==> src/rtl/player_sequencer.sv <==
// -----------------------------------------------------------------------------
// player_sequencer
//
// Frame-rate controller for the player datapath. Raw controller buttons are
// accumulated between frame ticks and, once per frame, turned into paced
// one-cycle step commands and timed sword attacks. The block also owns player
// health, post-hit invulnerability, pause and the sticky game-over condition.
//
// Ports
//   clk            system clock, all registers on its rising edge
//   reset          synchronous, active-high reset
//   frame_tick     one-cycle pulse per video frame; all pacing decisions
//   A, B           attack buttons (level)
//   start          pause toggle button (level)
//   up/down/left/right  direction buttons (level)
//   player_hit     one-cycle damage pulse from collision logic
//   step_valid     one-cycle command: move the player one tile
//   step_dir       step direction (00 up, 01 right, 10 down, 11 left)
//   sword_active   sword is shown in front of the player (level)
//   sword_dir      sword direction, held while sword_active is low
//   facing         last commanded orientation
//   player_health  remaining health, 3 down to 0
//   invuln         hit immunity active
//   paused         game paused
//   game_over      sticky, player is dead
// -----------------------------------------------------------------------------
module player_sequencer #(
  parameter int MOVE_PERIOD     = 8,
  parameter int ATTACK_FRAMES   = 4,
  parameter int COOLDOWN_FRAMES = 6,
  parameter int INVULN_FRAMES   = 32
) (
  input  logic       clk,
  input  logic       reset,
  input  logic       frame_tick,
  input  logic       A,
  input  logic       B,
  input  logic       start,
  input  logic       up,
  input  logic       down,
  input  logic       left,
  input  logic       right,
  input  logic       player_hit,
  output logic       step_valid,
  output logic [1:0] step_dir,
  output logic       sword_active,
  output logic [1:0] sword_dir,
  output logic [1:0] facing,
  output logic [1:0] player_health,
  output logic       invuln,
  output logic       paused,
  output logic       game_over
);

  typedef enum logic [2:0] {
    S_IDLE      = 3'd0,
    S_MOVE_WAIT = 3'd1,
    S_ATTACK    = 3'd2,
    S_COOLDOWN  = 3'd3,
    S_DEAD      = 3'd4
  } state_t;

  // Bit positions inside the packed button vector.
  localparam int BTN_A     = 6;
  localparam int BTN_B     = 5;
  localparam int BTN_START = 4;
  localparam int BTN_UP    = 3;
  localparam int BTN_DOWN  = 2;
  localparam int BTN_LEFT  = 1;
  localparam int BTN_RIGHT = 0;
  localparam int NUM_BTN   = 7;

  localparam logic [1:0] DIR_UP    = 2'b00;
  localparam logic [1:0] DIR_RIGHT = 2'b01;
  localparam logic [1:0] DIR_DOWN  = 2'b10;
  localparam logic [1:0] DIR_LEFT  = 2'b11;

  localparam logic [5:0] MOVE_RELOAD   = 6'(MOVE_PERIOD - 1);
  localparam logic [5:0] ATTACK_LOAD   = 6'(ATTACK_FRAMES);
  localparam logic [5:0] COOLDOWN_LOAD = 6'(COOLDOWN_FRAMES);
  localparam logic [5:0] INVULN_LOAD   = 6'(INVULN_FRAMES);

  // ---------------------------------------------------------------------------
  // Button latch: short presses between two ticks must not be lost, so every
  // cycle ORs the buttons in; the tick consumes latch|buttons and clears it.
  // ---------------------------------------------------------------------------
  logic [NUM_BTN-1:0] buttons;
  logic [NUM_BTN-1:0] latch_reg;
  logic [NUM_BTN-1:0] seen;

  assign buttons = {A, B, start, up, down, left, right};

  genvar gi;
  generate
    for (gi = 0; gi < NUM_BTN; gi++) begin : g_seen
      assign seen[gi] = latch_reg[gi] | buttons[gi];
    end
  endgenerate

  always_ff @(posedge clk) begin
    if (reset) begin
      latch_reg <= '0;
    end else if (frame_tick) begin
      latch_reg <= '0;
    end else begin
      latch_reg <= seen;
    end
  end

  // ---------------------------------------------------------------------------
  // Decode of the frame's accumulated buttons.
  // ---------------------------------------------------------------------------
  logic       attack_req;
  logic       dir_any;
  logic [1:0] dir_code;
  logic [1:0] attack_dir;

  assign attack_req = seen[BTN_A] | seen[BTN_B];
  assign dir_any    = seen[BTN_UP] | seen[BTN_DOWN] | seen[BTN_LEFT] | seen[BTN_RIGHT];

  // Priority: up > down > left > right.
  always_comb begin
    dir_code = DIR_RIGHT;
    if (seen[BTN_UP]) begin
      dir_code = DIR_UP;
    end else if (seen[BTN_DOWN]) begin
      dir_code = DIR_DOWN;
    end else if (seen[BTN_LEFT]) begin
      dir_code = DIR_LEFT;
    end
  end

  // ---------------------------------------------------------------------------
  // Registered state and outputs.
  // ---------------------------------------------------------------------------
  state_t     state_reg,         state_next;
  logic [5:0] cnt_reg,           cnt_next;
  logic [5:0] inv_cnt_reg,       inv_cnt_next;
  logic       step_valid_reg,    step_valid_next;
  logic [1:0] step_dir_reg,      step_dir_next;
  logic       sword_active_reg,  sword_active_next;
  logic [1:0] sword_dir_reg,     sword_dir_next;
  logic [1:0] facing_reg,        facing_next;
  logic [1:0] health_reg,        health_next;
  logic       invuln_reg,        invuln_next;
  logic       paused_reg,        paused_next;
  logic       game_over_reg,     game_over_next;

  // An attack without a direction keeps the current orientation.
  assign attack_dir = dir_any ? dir_code : facing_reg;

  // Qualifiers shared by the next-state logic.
  logic pause_toggle;
  logic hit_accept;
  logic dying;
  logic frame_live;
  logic run_tick;

  assign pause_toggle = frame_tick & seen[BTN_START] & (state_reg != S_DEAD);
  assign hit_accept   = player_hit & ~invuln_reg & (health_reg != 2'd0) & ~paused_reg;
  assign dying        = hit_accept & (health_reg == 2'd1);
  // The tick that toggles pause is consumed by the toggle itself and does not
  // count as a frame for the state machine or the invulnerability timer.
  assign frame_live   = frame_tick & ~paused_reg & ~pause_toggle;
  // A fatal hit overrides whatever the frame decision would have been.
  assign run_tick     = frame_live & ~dying & (state_reg != S_DEAD);

  always_ff @(posedge clk) begin
    if (reset) begin
      state_reg        <= S_IDLE;
      cnt_reg          <= 6'd0;
      inv_cnt_reg      <= 6'd0;
      step_valid_reg   <= 1'b0;
      step_dir_reg     <= DIR_UP;
      sword_active_reg <= 1'b0;
      sword_dir_reg    <= DIR_RIGHT;
      facing_reg       <= DIR_RIGHT;
      health_reg       <= 2'd3;
      invuln_reg       <= 1'b0;
      paused_reg       <= 1'b0;
      game_over_reg    <= 1'b0;
    end else begin
      state_reg        <= state_next;
      cnt_reg          <= cnt_next;
      inv_cnt_reg      <= inv_cnt_next;
      step_valid_reg   <= step_valid_next;
      step_dir_reg     <= step_dir_next;
      sword_active_reg <= sword_active_next;
      sword_dir_reg    <= sword_dir_next;
      facing_reg       <= facing_next;
      health_reg       <= health_next;
      invuln_reg       <= invuln_next;
      paused_reg       <= paused_next;
      game_over_reg    <= game_over_next;
    end
  end

  // ---------------------------------------------------------------------------
  // Next-state logic: frame decision, pause, damage and death.
  // ---------------------------------------------------------------------------
  always_comb begin
    state_next        = state_reg;
    cnt_next          = cnt_reg;
    inv_cnt_next      = inv_cnt_reg;
    step_valid_next   = 1'b0;
    step_dir_next     = step_dir_reg;
    sword_active_next = sword_active_reg;
    sword_dir_next    = sword_dir_reg;
    facing_next       = facing_reg;
    health_next       = health_reg;
    invuln_next       = invuln_reg;
    paused_next       = paused_reg;
    game_over_next    = game_over_reg;

    if (pause_toggle) begin
      paused_next = ~paused_reg;
    end

    if (run_tick) begin
      unique case (state_reg)
        S_IDLE: begin
          if (attack_req) begin
            state_next        = S_ATTACK;
            cnt_next          = ATTACK_LOAD;
            sword_active_next = 1'b1;
            sword_dir_next    = attack_dir;
            facing_next       = attack_dir;
          end else if (dir_any) begin
            step_valid_next = 1'b1;
            step_dir_next   = dir_code;
            facing_next     = dir_code;
            // With a one-frame period there is nothing to wait for.
            if (MOVE_PERIOD > 1) begin
              state_next = S_MOVE_WAIT;
              cnt_next   = MOVE_RELOAD;
            end
          end
        end

        S_MOVE_WAIT: begin
          // Attack preempts movement pacing; direction presses are dropped.
          if (attack_req) begin
            state_next        = S_ATTACK;
            cnt_next          = ATTACK_LOAD;
            sword_active_next = 1'b1;
            sword_dir_next    = attack_dir;
            facing_next       = attack_dir;
          end else if (cnt_reg == 6'd1) begin
            state_next = S_IDLE;
          end else begin
            cnt_next = cnt_reg - 6'd1;
          end
        end

        S_ATTACK: begin
          if (cnt_reg == 6'd1) begin
            state_next        = S_COOLDOWN;
            cnt_next          = COOLDOWN_LOAD;
            sword_active_next = 1'b0;
          end else begin
            cnt_next = cnt_reg - 6'd1;
          end
        end

        S_COOLDOWN: begin
          if (cnt_reg == 6'd1) begin
            state_next = S_IDLE;
          end else begin
            cnt_next = cnt_reg - 6'd1;
          end
        end

        default: begin
          state_next = state_reg;
        end
      endcase
    end

    // Damage is evaluated every cycle, independent of the frame decision.
    if (hit_accept) begin
      health_next  = health_reg - 2'd1;
      invuln_next  = 1'b1;
      inv_cnt_next = INVULN_LOAD;
    end else if (frame_live && invuln_reg) begin
      inv_cnt_next = inv_cnt_reg - 6'd1;
      if (inv_cnt_reg == 6'd1) begin
        invuln_next = 1'b0;
      end
    end

    if (dying) begin
      state_next        = S_DEAD;
      game_over_next    = 1'b1;
      sword_active_next = 1'b0;
      paused_next       = 1'b0;
      step_valid_next   = 1'b0;
    end
  end

  assign step_valid    = step_valid_reg;
  assign step_dir      = step_dir_reg;
  assign sword_active  = sword_active_reg;
  assign sword_dir     = sword_dir_reg;
  assign facing        = facing_reg;
  assign player_health = health_reg;
  assign invuln        = invuln_reg;
  assign paused        = paused_reg;
  assign game_over     = game_over_reg;

endmodule

==> config.mk <==
export PLATFORM = asap7
export DESIGN_NAME = player_sequencer
export DESIGN_NICKNAME = d
export VERILOG_FILES = /design/src/rtl/player_sequencer.sv
export SDC_FILE = /design/constraint.sdc
export NUM_CORES = 1
export LEC_CHECK = 0
export BUFFER_PORTS_ARGS = -buffer_cell BUFx4_ASAP7_75t_R
export CAP_MARGIN = 20
export CORE_MARGIN = 2.5
export CORE_UTILIZATION = 60
export CORNER = BC
export DETAILED_ROUTE_END_ITERATION = 7
export GPL_TIMING_DRIVEN = 0
export PLACE_DENSITY = 0.83
export SETUP_SLACK_MARGIN = 20.0
export SLEW_MARGIN = 20
export SYNTH_ARGS = -nofsm -noshare
export SYNTH_HDL_FRONTEND = slang
export SYNTH_SLANG_ARGS = --single-unit
==> constraint.sdc <==
# times in ps, capacitances in fF
create_clock -name clk -period 380 [get_ports clk]
set_input_delay 19 -clock clk [delete_from_list [all_inputs] [get_ports clk]]
set_output_delay 19 -clock clk [all_outputs]
set_load 3 [all_outputs]
==> summary.txt, run 1 <==
Run status
  – Status: complete, no violations

Route
  – WL M4: 54 um
  – WL M3: 262 um
  – Via Count: 2122
  – DRT M2 WL: 228 um
  – Antenna Nets Post-Route: 0
  – Drt first pass iters: 2
  – Vias/cell: 6.80
  – Starting DRT DRC Count: 54
  – Wirelength per Cell: 1.78 um
  – # DRC: 0
  – Final WL: 555 um

CTS
  – Clk sink count: 35
  – Post-CTS resize count: 0
  – Worst-case clock buffer depth: 2
  – CTS tree: built
  – Clk Latency, worst-skew pair: 39 ps
  – Post-CTS setup repair buffer count: 0
  – CTS clock-pin slew for the worst setup and hold paths: 24 ps
  – CTS H-tree lvls: 2
  – Clock root buffer: BUFx2
  – Cts bufs inserted: 5

Floorplanning
  – Total die area: 142 um^2
  – Initial cell density of the core: 0.648
  – Core ar.: 44.4 um^2
  – Die W: ~12 um
  – Die span in y: 11.9 um
  – Row cnt: 24
  – I/O pin count: 24

Power and ir drop
  – Clk network pwr share: 0.267
  – Logic gate share of total power: 0.255
  – Sequential power share: 0.478
  – Net Switching: approximately 97 uW
  – Leakage: 22.2 nW
  – P per Cell Area: 9850 nW/um^2
  – Cell Int Power: 234 uW
  – Switch share: 0.292
  – Worst VDD drop: 1840 uV

Setup path
  – Kind of critical path: reg2reg
  – Crit. End Element: flop
  – CP cell instances: AND2x2 > AND3x2 > AND4x1 > BUFx4f > AND3x1 > OA21x2
  – Crit Path Max Fanout: 10
  – Cell family with most CP delay: simple AND/OR/NAND/NOR gates
  – Crit path buf inv count: 1
  – Cell at the slowest stage of the critical path: DFFHQNx1
  – CP required: a little over 400 ps
  – Startpoint Class: flop
  – CP max stage delay: 50 ps
  – CP arrival: approximately 230 ps

Final layout
  – Diode count: 0
  – Share of post-route cells with drive strength above 1: 0.360
  – Filler cell count: 251
  – Area delta synth->final: 16.8%
  – Max reg flops: 7
  – Nets: 274
  – Core Util, Final: 0.756

Synthesis
  – Syn_nets: 239
  – Sequential area share after synthesis: 0.355
  – Synthesized instance count: 228
  – Mean area per synthesized cell: 0.126 um^2
  – Ys Warns: 1
  – Most used DFF post-synth: DFFHQNx1
  – Yosys reg bits: 35
  – Synthesized area: 28.8 um^2
  – Cell variety after synth: 33
  – Ys async rst share: 0

Global routing
  – Number of global-route vias before repair: 1937
  – Pin count of the biggest net entering global routing: 11
  – Global-route wire length before repair: 900 um
  – Total track usage: 0.0487
  – Grt ovf: 0

Run
  – Max_cap viols: 0

Timing
  – Tightest Pin Transition: 54.0 ps
  – Period minus WS final: roughly 200 ps
  – Fmax: 4.98 GHz
  – Worst slew margin: 0.831
  – Max-slew violations: 0
  – Tcrit/Tclk final: 0.529
  – Final setup viols: 0
  – Final hold slack: 1.87 ps
  – Layout Skew: 4.31 ps
  – TNS Setup: 0 ps
  – Final Hold Violating Endpoints: 0
  – RSZ-0062 raised after global routing: false

Min path
  – Tightest Hold Check Type: in2reg

Place
  – GP Congestion: 0.529
  – Post-DP HPWL: roughly 420 um
  – Port-buffer cells: 22
-- worst paths after layout --
check	startpoint	slack (ps)	endpoint	depth (start not counted)
hold / removal	reset	2	cnt_reg[4]	3
hold reg to reg	game_over	37	game_over	1
setup / recovery	paused	179	step_dir[1]	6
setup reg to reg	paused	179	step_dir[1]	6
-- cell families (layout without fill, tap and decap cells) --
logic type / after synthesis / count (layout) / share of synthesized area
AO/OA/AOI/OAI: 51 / 51 / 0.224
flip-flops: 35 / 35 / 0.355
XOR/XNOR: 4 / 4 / 0.0223
AND/OR/NAND/NOR: 94 / 94 / 0.315
buffers and inverters: 44 / 80 / 0.0841
-- cells in the mapped netlist (2+ instances only) --
library cell	n	area, um^2
BUFx6f	3	0.437
NAND3x1	4	0.642
AND4x1	10	1.02
OR5x1	2	0.233
OA31x2	4	0.875
NAND2x1	15	1.31
AND3x1	14	1.22
AO21x1	10	0.875
OR3x1	11	0.962
NOR2x1	6	0.525
OA21x2	15	1.53
AND5x1	7	0.816
DFFHQNx1	35	10.2
AOI21x1	6	0.700
AND2x2	16	1.40
INVx1	36	1.57
XNOR2x2	4	0.642
AND3x2	3	0.306
OA211x2	5	0.583
OR4x1	3	0.306
BUFx2	2	0.146
AOI211x1	6	1.05
-- worst min-delay path, delay by kind of cell --
kind | cells | cell delay, ps
simple gates | 1 | 13
compound gates | 1 | 6
buf+inv | 1 | 14
-- per-layer routing --
layer | part of all wire | vias to the layer above | track usage
M1 | - | 871 | -
M2 | 0.41 | 1127 | 0.109
M3 | 0.47 | 108 | 0.0954
M4 | 0.097 | 16 | 0.0196
M5 | 0.016 | 0 | 0.0106
M6 | 0 | 0 | 0
M7 | 0 | - | 0
-- per-stage QoR --
stage	area (um^2)	power [mW]	setup slack (ps)	instances
after floorplan	28.8	0.229	188	228
after global placement	32.4	0.246	179	298
after detailed placement	32.4	0.247	177	298
after CTS	33.4	0.331	179	309
after global routing	33.6	0.340	175	312
final	33.6	0.331	179	312
-- power by group through the flow --
stage                     sequential [mW]  combinational [mW]  clock (mW)
final                               0.158              0.0845      0.0885
after detailed placement            0.164              0.0830           0
after floorplan                     0.163              0.0662           0
after CTS                           0.158              0.0840      0.0894
after global routing                0.159              0.0881      0.0929
after global placement              0.164              0.0824           0
-- area by class of cell --
type / instances / area, um^2 / area share
Inverter: 37 / 1.63 / 0.0486
Sequential cell: 35 / 10.2 / 0.304
Multi-Input combinational cell: 149 / 16.2 / 0.481
Buffer: 7 / 0.787 / 0.0234
Tap cell: 48 / 1.40 / 0.0416
Clock buffer: 8 / 0.744 / 0.0221
Timing Repair Buffer: 28 / 2.68 / 0.0798
-- what timing repair did --
item | CTS | global route
setup endpoints to repair | 0 | 0
hold endpoints to repair | 3 | 3
hold buffers | 3 | 3
-- placed cells by master, fill, tap and decap left out, types with 2 or more instances in the layout --
cell / n
OA21x2: 15
NAND3x1: 4
BUFx2: 15
OA211x2: 5
AND3x1: 14
BUFx4: 22
OA31x2: 4
OR3x1: 11
XNOR2x2: 4
OR4x1: 3
BUFx6f: 3
OR5x1: 2
AOI211x1: 6
AND5x1: 7
NOR2x1: 6
AND2x2: 16
NAND2x1: 15
DFFHQNx1: 35
AO21x1: 10
AOI21x1: 6
INVx1: 36
AND3x2: 3
AND4x1: 10
(Power assumes the default switching activity.)
==> run 2, diff against run 1 <==
--- a/config.mk
+++ b/config.mk
@@ -5,14 +5,15 @@
 export SDC_FILE = /design/constraint.sdc
 export NUM_CORES = 1
 export LEC_CHECK = 0
+export ABC_AREA = 1
 export BUFFER_PORTS_ARGS = -buffer_cell BUFx4_ASAP7_75t_R
 export CAP_MARGIN = 20
 export CORE_MARGIN = 2.5
-export CORE_UTILIZATION = 60
+export CORE_UTILIZATION = 53
 export CORNER = BC
 export DETAILED_ROUTE_END_ITERATION = 7
 export GPL_TIMING_DRIVEN = 0
-export PLACE_DENSITY = 0.83
+export PLACE_DENSITY = 0.77
 export SETUP_SLACK_MARGIN = 20.0
 export SLEW_MARGIN = 20
 export SYNTH_ARGS = -nofsm -noshare
==> constraint.sdc (replaced) <==
# times in ps, capacitances in fF
create_clock -name clk -period 160 [get_ports clk]
set_input_delay 8 -clock clk [delete_from_list [all_inputs] [get_ports clk]]
set_output_delay 8 -clock clk [all_outputs]
set_load 3 [all_outputs]
==> run 2 against run 1 <==
- clock-buffer cell count did not move
- largest power group unchanged
- setup slack worse by 200 ps
- sequential share of layout area is 5.0 points lower
- final area grew 20%
- highest routed layer unchanged
- via count up 10%
- sequential power rose by 150%
- die area grew 13%
- area after synthesis up 8.9%
- first-iteration DRC count shrank 41%
- global-route usage decreased by 0.38 points
- the flow now finishes with violations (negative setup slack)
- clock power increased by 140%
- non-clock buffer count grew 29
==> summary.txt, run 2 <==
Run status
  – Status: complete, but fails checks
  – Failing checks: negative setup slack

Setup path
  – Kind of critical path: reg2reg
  – CP required: 191 ps
  – CP cell instances: NAND2x2 > NOR2x2 > INVx2 > OAI21x1 > NOR2x2 > NAND2x2 > AO21x1 > NOR2x1
  – Cell at the slowest stage of the critical path: DFFHQNx2
  – Startpoint Class: flop
  – CP max stage delay: approximately 50 ps
  – Crit. End Element: flop
  – CP arrival: 217 ps
  – Crit Path Max Fanout: 6

CTS
  – CTS clock-pin slew for the worst setup and hold paths: 25 ps
  – Clock root buffer: BUFx2
  – Clk sink count: 35
  – CTS tree: built
  – Worst-case clock buffer depth: 2
  – Clk Latency, worst-skew pair: 38 ps
  – CTS H-tree lvls: 2
  – Cts bufs inserted: 5

Timing
  – Worst slew margin: 0.820
  – Tightest Pin Transition: roughly 58 ps
  – Final setup viols: 22
  – Final hold slack: 2.41 ps
  – Final Hold Violating Endpoints: 0
  – Tcrit/Tclk final: 1.16
  – Setup WS post-layout: -25.8 ps
  – TNS Setup: -420 ps
  – RSZ-0062 raised after global routing: true
  – Fmax: around 5.4 GHz
  – Max-slew violations: 0
  – Period minus WS final: 186 ps
  – Layout Skew: 3.43 ps

Final layout
  – Area delta synth->final: 29.1%
  – Most common library cell in the layout ignoring fill and taps: INVx1
  – Share of post-route cells with drive strength above 1: 0.355
  – Max reg flops: 7
  – Nets: ~350
  – Diode count: 0
  – Filler cell count: around 280
  – Most frequent cells in the layout: 44 x INVx1, 37 x NOR2x1, 36 x NAND2x1
  – Final Instance Area: around 40 um^2
  – Core Util, Final: 0.729

Synthesis
  – Yosys reg bits: 35
  – Largest family of logic cells by synthesized area: simple AND/OR/NAND/NOR gates
  – Ys async rst share: 0
  – Synthesized-area fraction occupied by adder cells: 0
  – Most common cell in the netlist: INVx1
  – Syn_nets: roughly 280
  – XOR/XNOR Fraction of Synth Area: 0.0358
  – Simple-gate share of the synthesized area: 0.328
  – Sequential area share after synthesis: 0.326
  – Mean area per synthesized cell: 0.116 um^2
  – Ys Warns: 1
  – Top cells by area, synth: DFFHQNx1 33%, NAND2x1 11%, NOR2x1 11%
  – Compound-cell area share of the yosys netlist: 0.227
  – Post-synth top cells: 53 x INVx1, 39 x NAND2x1, 38 x NOR2x1, 35 x DFFHQNx1, 24 x AOI21x1
  – Most used DFF post-synth: DFFHQNx1
  – Synthesized instance count: roughly 270
  – Synthesized area: 31.3 um^2
  – Cell variety after synth: 25
  – Synth area leader: DFFHQNx1
  – Top-area cell type share of the netlist area: 0.326

Power and ir drop
  – Worst VDD drop: just over 5000 uV
  – Leakage: 27.5 nW
  – Tot Pwr: 947 uW
  – P per Cell Area: 23400 nW/um^2

Floorplanning
  – Die span in y: about 13 um
  – Initial cell density of the core: 0.565
  – Row cnt: 27
  – Core ar.: 55.5 um^2
  – Total die area: 161 um^2
  – Die W: 12.7 um
  – I/O pin count: 24

Route
  – Vias/cell: 5.93
  – Via Count: 2342
  – Wirelength per Cell: between 1 and 1.5 um
  – # DRC: 0
  – Starting DRT DRC Count: 32
  – Drt first pass iters: 2
  – Antenna Nets Post-Route: 0
  – Final WL: between 500 and 600 um

Run
  – Max_cap viols: 0

Min path
  – Tightest Hold Check Type: in2reg

Place
  – Post-DP HPWL: 433 um
  – Port-buffer cells: 22
  – Area after DPL: 35.4 um^2
  – GP Congestion: 0.526

Global routing
  – Grt ovf: 0
  – Global-route wire length before repair: 962 um
  – Pin count of the biggest net entering global routing: 11
  – Number of global-route vias before repair: roughly 2100
  – Total track usage: 0.0448
-- run 2: area by class of cell --
| cell class | instances | area, um^2 | area share |
|---|---|---|---|
| well taps | 54 | 1.57 | 0.0389 |
| flip-flops and latches | 35 | 10.3 | 0.254 |
| inverters | 54 | 2.61 | 0.0645 |
| multi-input cells | 180 | 19.0 | 0.470 |
| repair buffers | 61 | 5.93 | 0.147 |
| plain buffers | 3 | 0.292 | 0.00721 |
| clock buffers | 8 | 0.744 | 0.0184 |
-- run 2: path summary, 6_finish.rpt --
path | startpoint | slack (ps) | cells after the start | endpoint
worst max-delay path | state_reg[0] | -26 | 8 | cnt_reg[2]
worst max register to register | state_reg[0] | -26 | 8 | cnt_reg[2]
worst min-delay path | down | 2 | 4 | latch_reg[2]
worst min register to register | step_dir[0] | 37 | 1 | step_dir[0]
-- run 2: report_power, final --
part | switching [mW] | leakage (nW) | internal, mW
registers | 0.0241 | 5.78 | 0.364
clock network | 0.113 | 0.533 | 0.100
logic | 0.187 | 21.1 | 0.159
total | 0.324 | 27.5 | 0.622
-- run 2: what timing repair did --
action                                 CTS  global route
endpoints found under the hold margin    7             1
pin swaps                               19            19
resized for setup                       19             6
setup endpoints to repair               26            27
setup buffers                           24             7
gates cloned                             1             0
hold buffers                             7             1
-- run 2: critical path, delay by kind of cell, from the launching register on --
| family | cells | cell delay, ps |
|---|---|---|
| and+or+nand+nor | 5 | 80 |
| DFF | 1 | 50 |
| AOI/OAI and AO/OA | 2 | 33 |
| buffers and inverters | 1 | 9 |
-- run 2: through the flow --
stage | setup WS, ps | cells
global placement | -46.0 | 347
floorplan | -29.5 | 271
detailed placement | -45.8 | 347
CTS | -23.9 | 387
global route | -31.3 | 395
finish | -25.8 | 395
-- run 2: per-layer routing --
layer / routed length, um / global-route usage
M2: 236 / 0.0978
M3: 286 / 0.0880
M7: 0 / 0
M6: 0 / 0
M5: 17 / 0.0125
M4: 48 / 0.0183
-- run 2: cells by family (layout without fill, tap and decap cells) --
family,after synthesis,after routing
XOR/XNOR,7,7
flip-flops,35,35
AND/OR/NAND/NOR,107,108
buffers and inverters,57,126
AO/OA/AOI/OAI,65,65
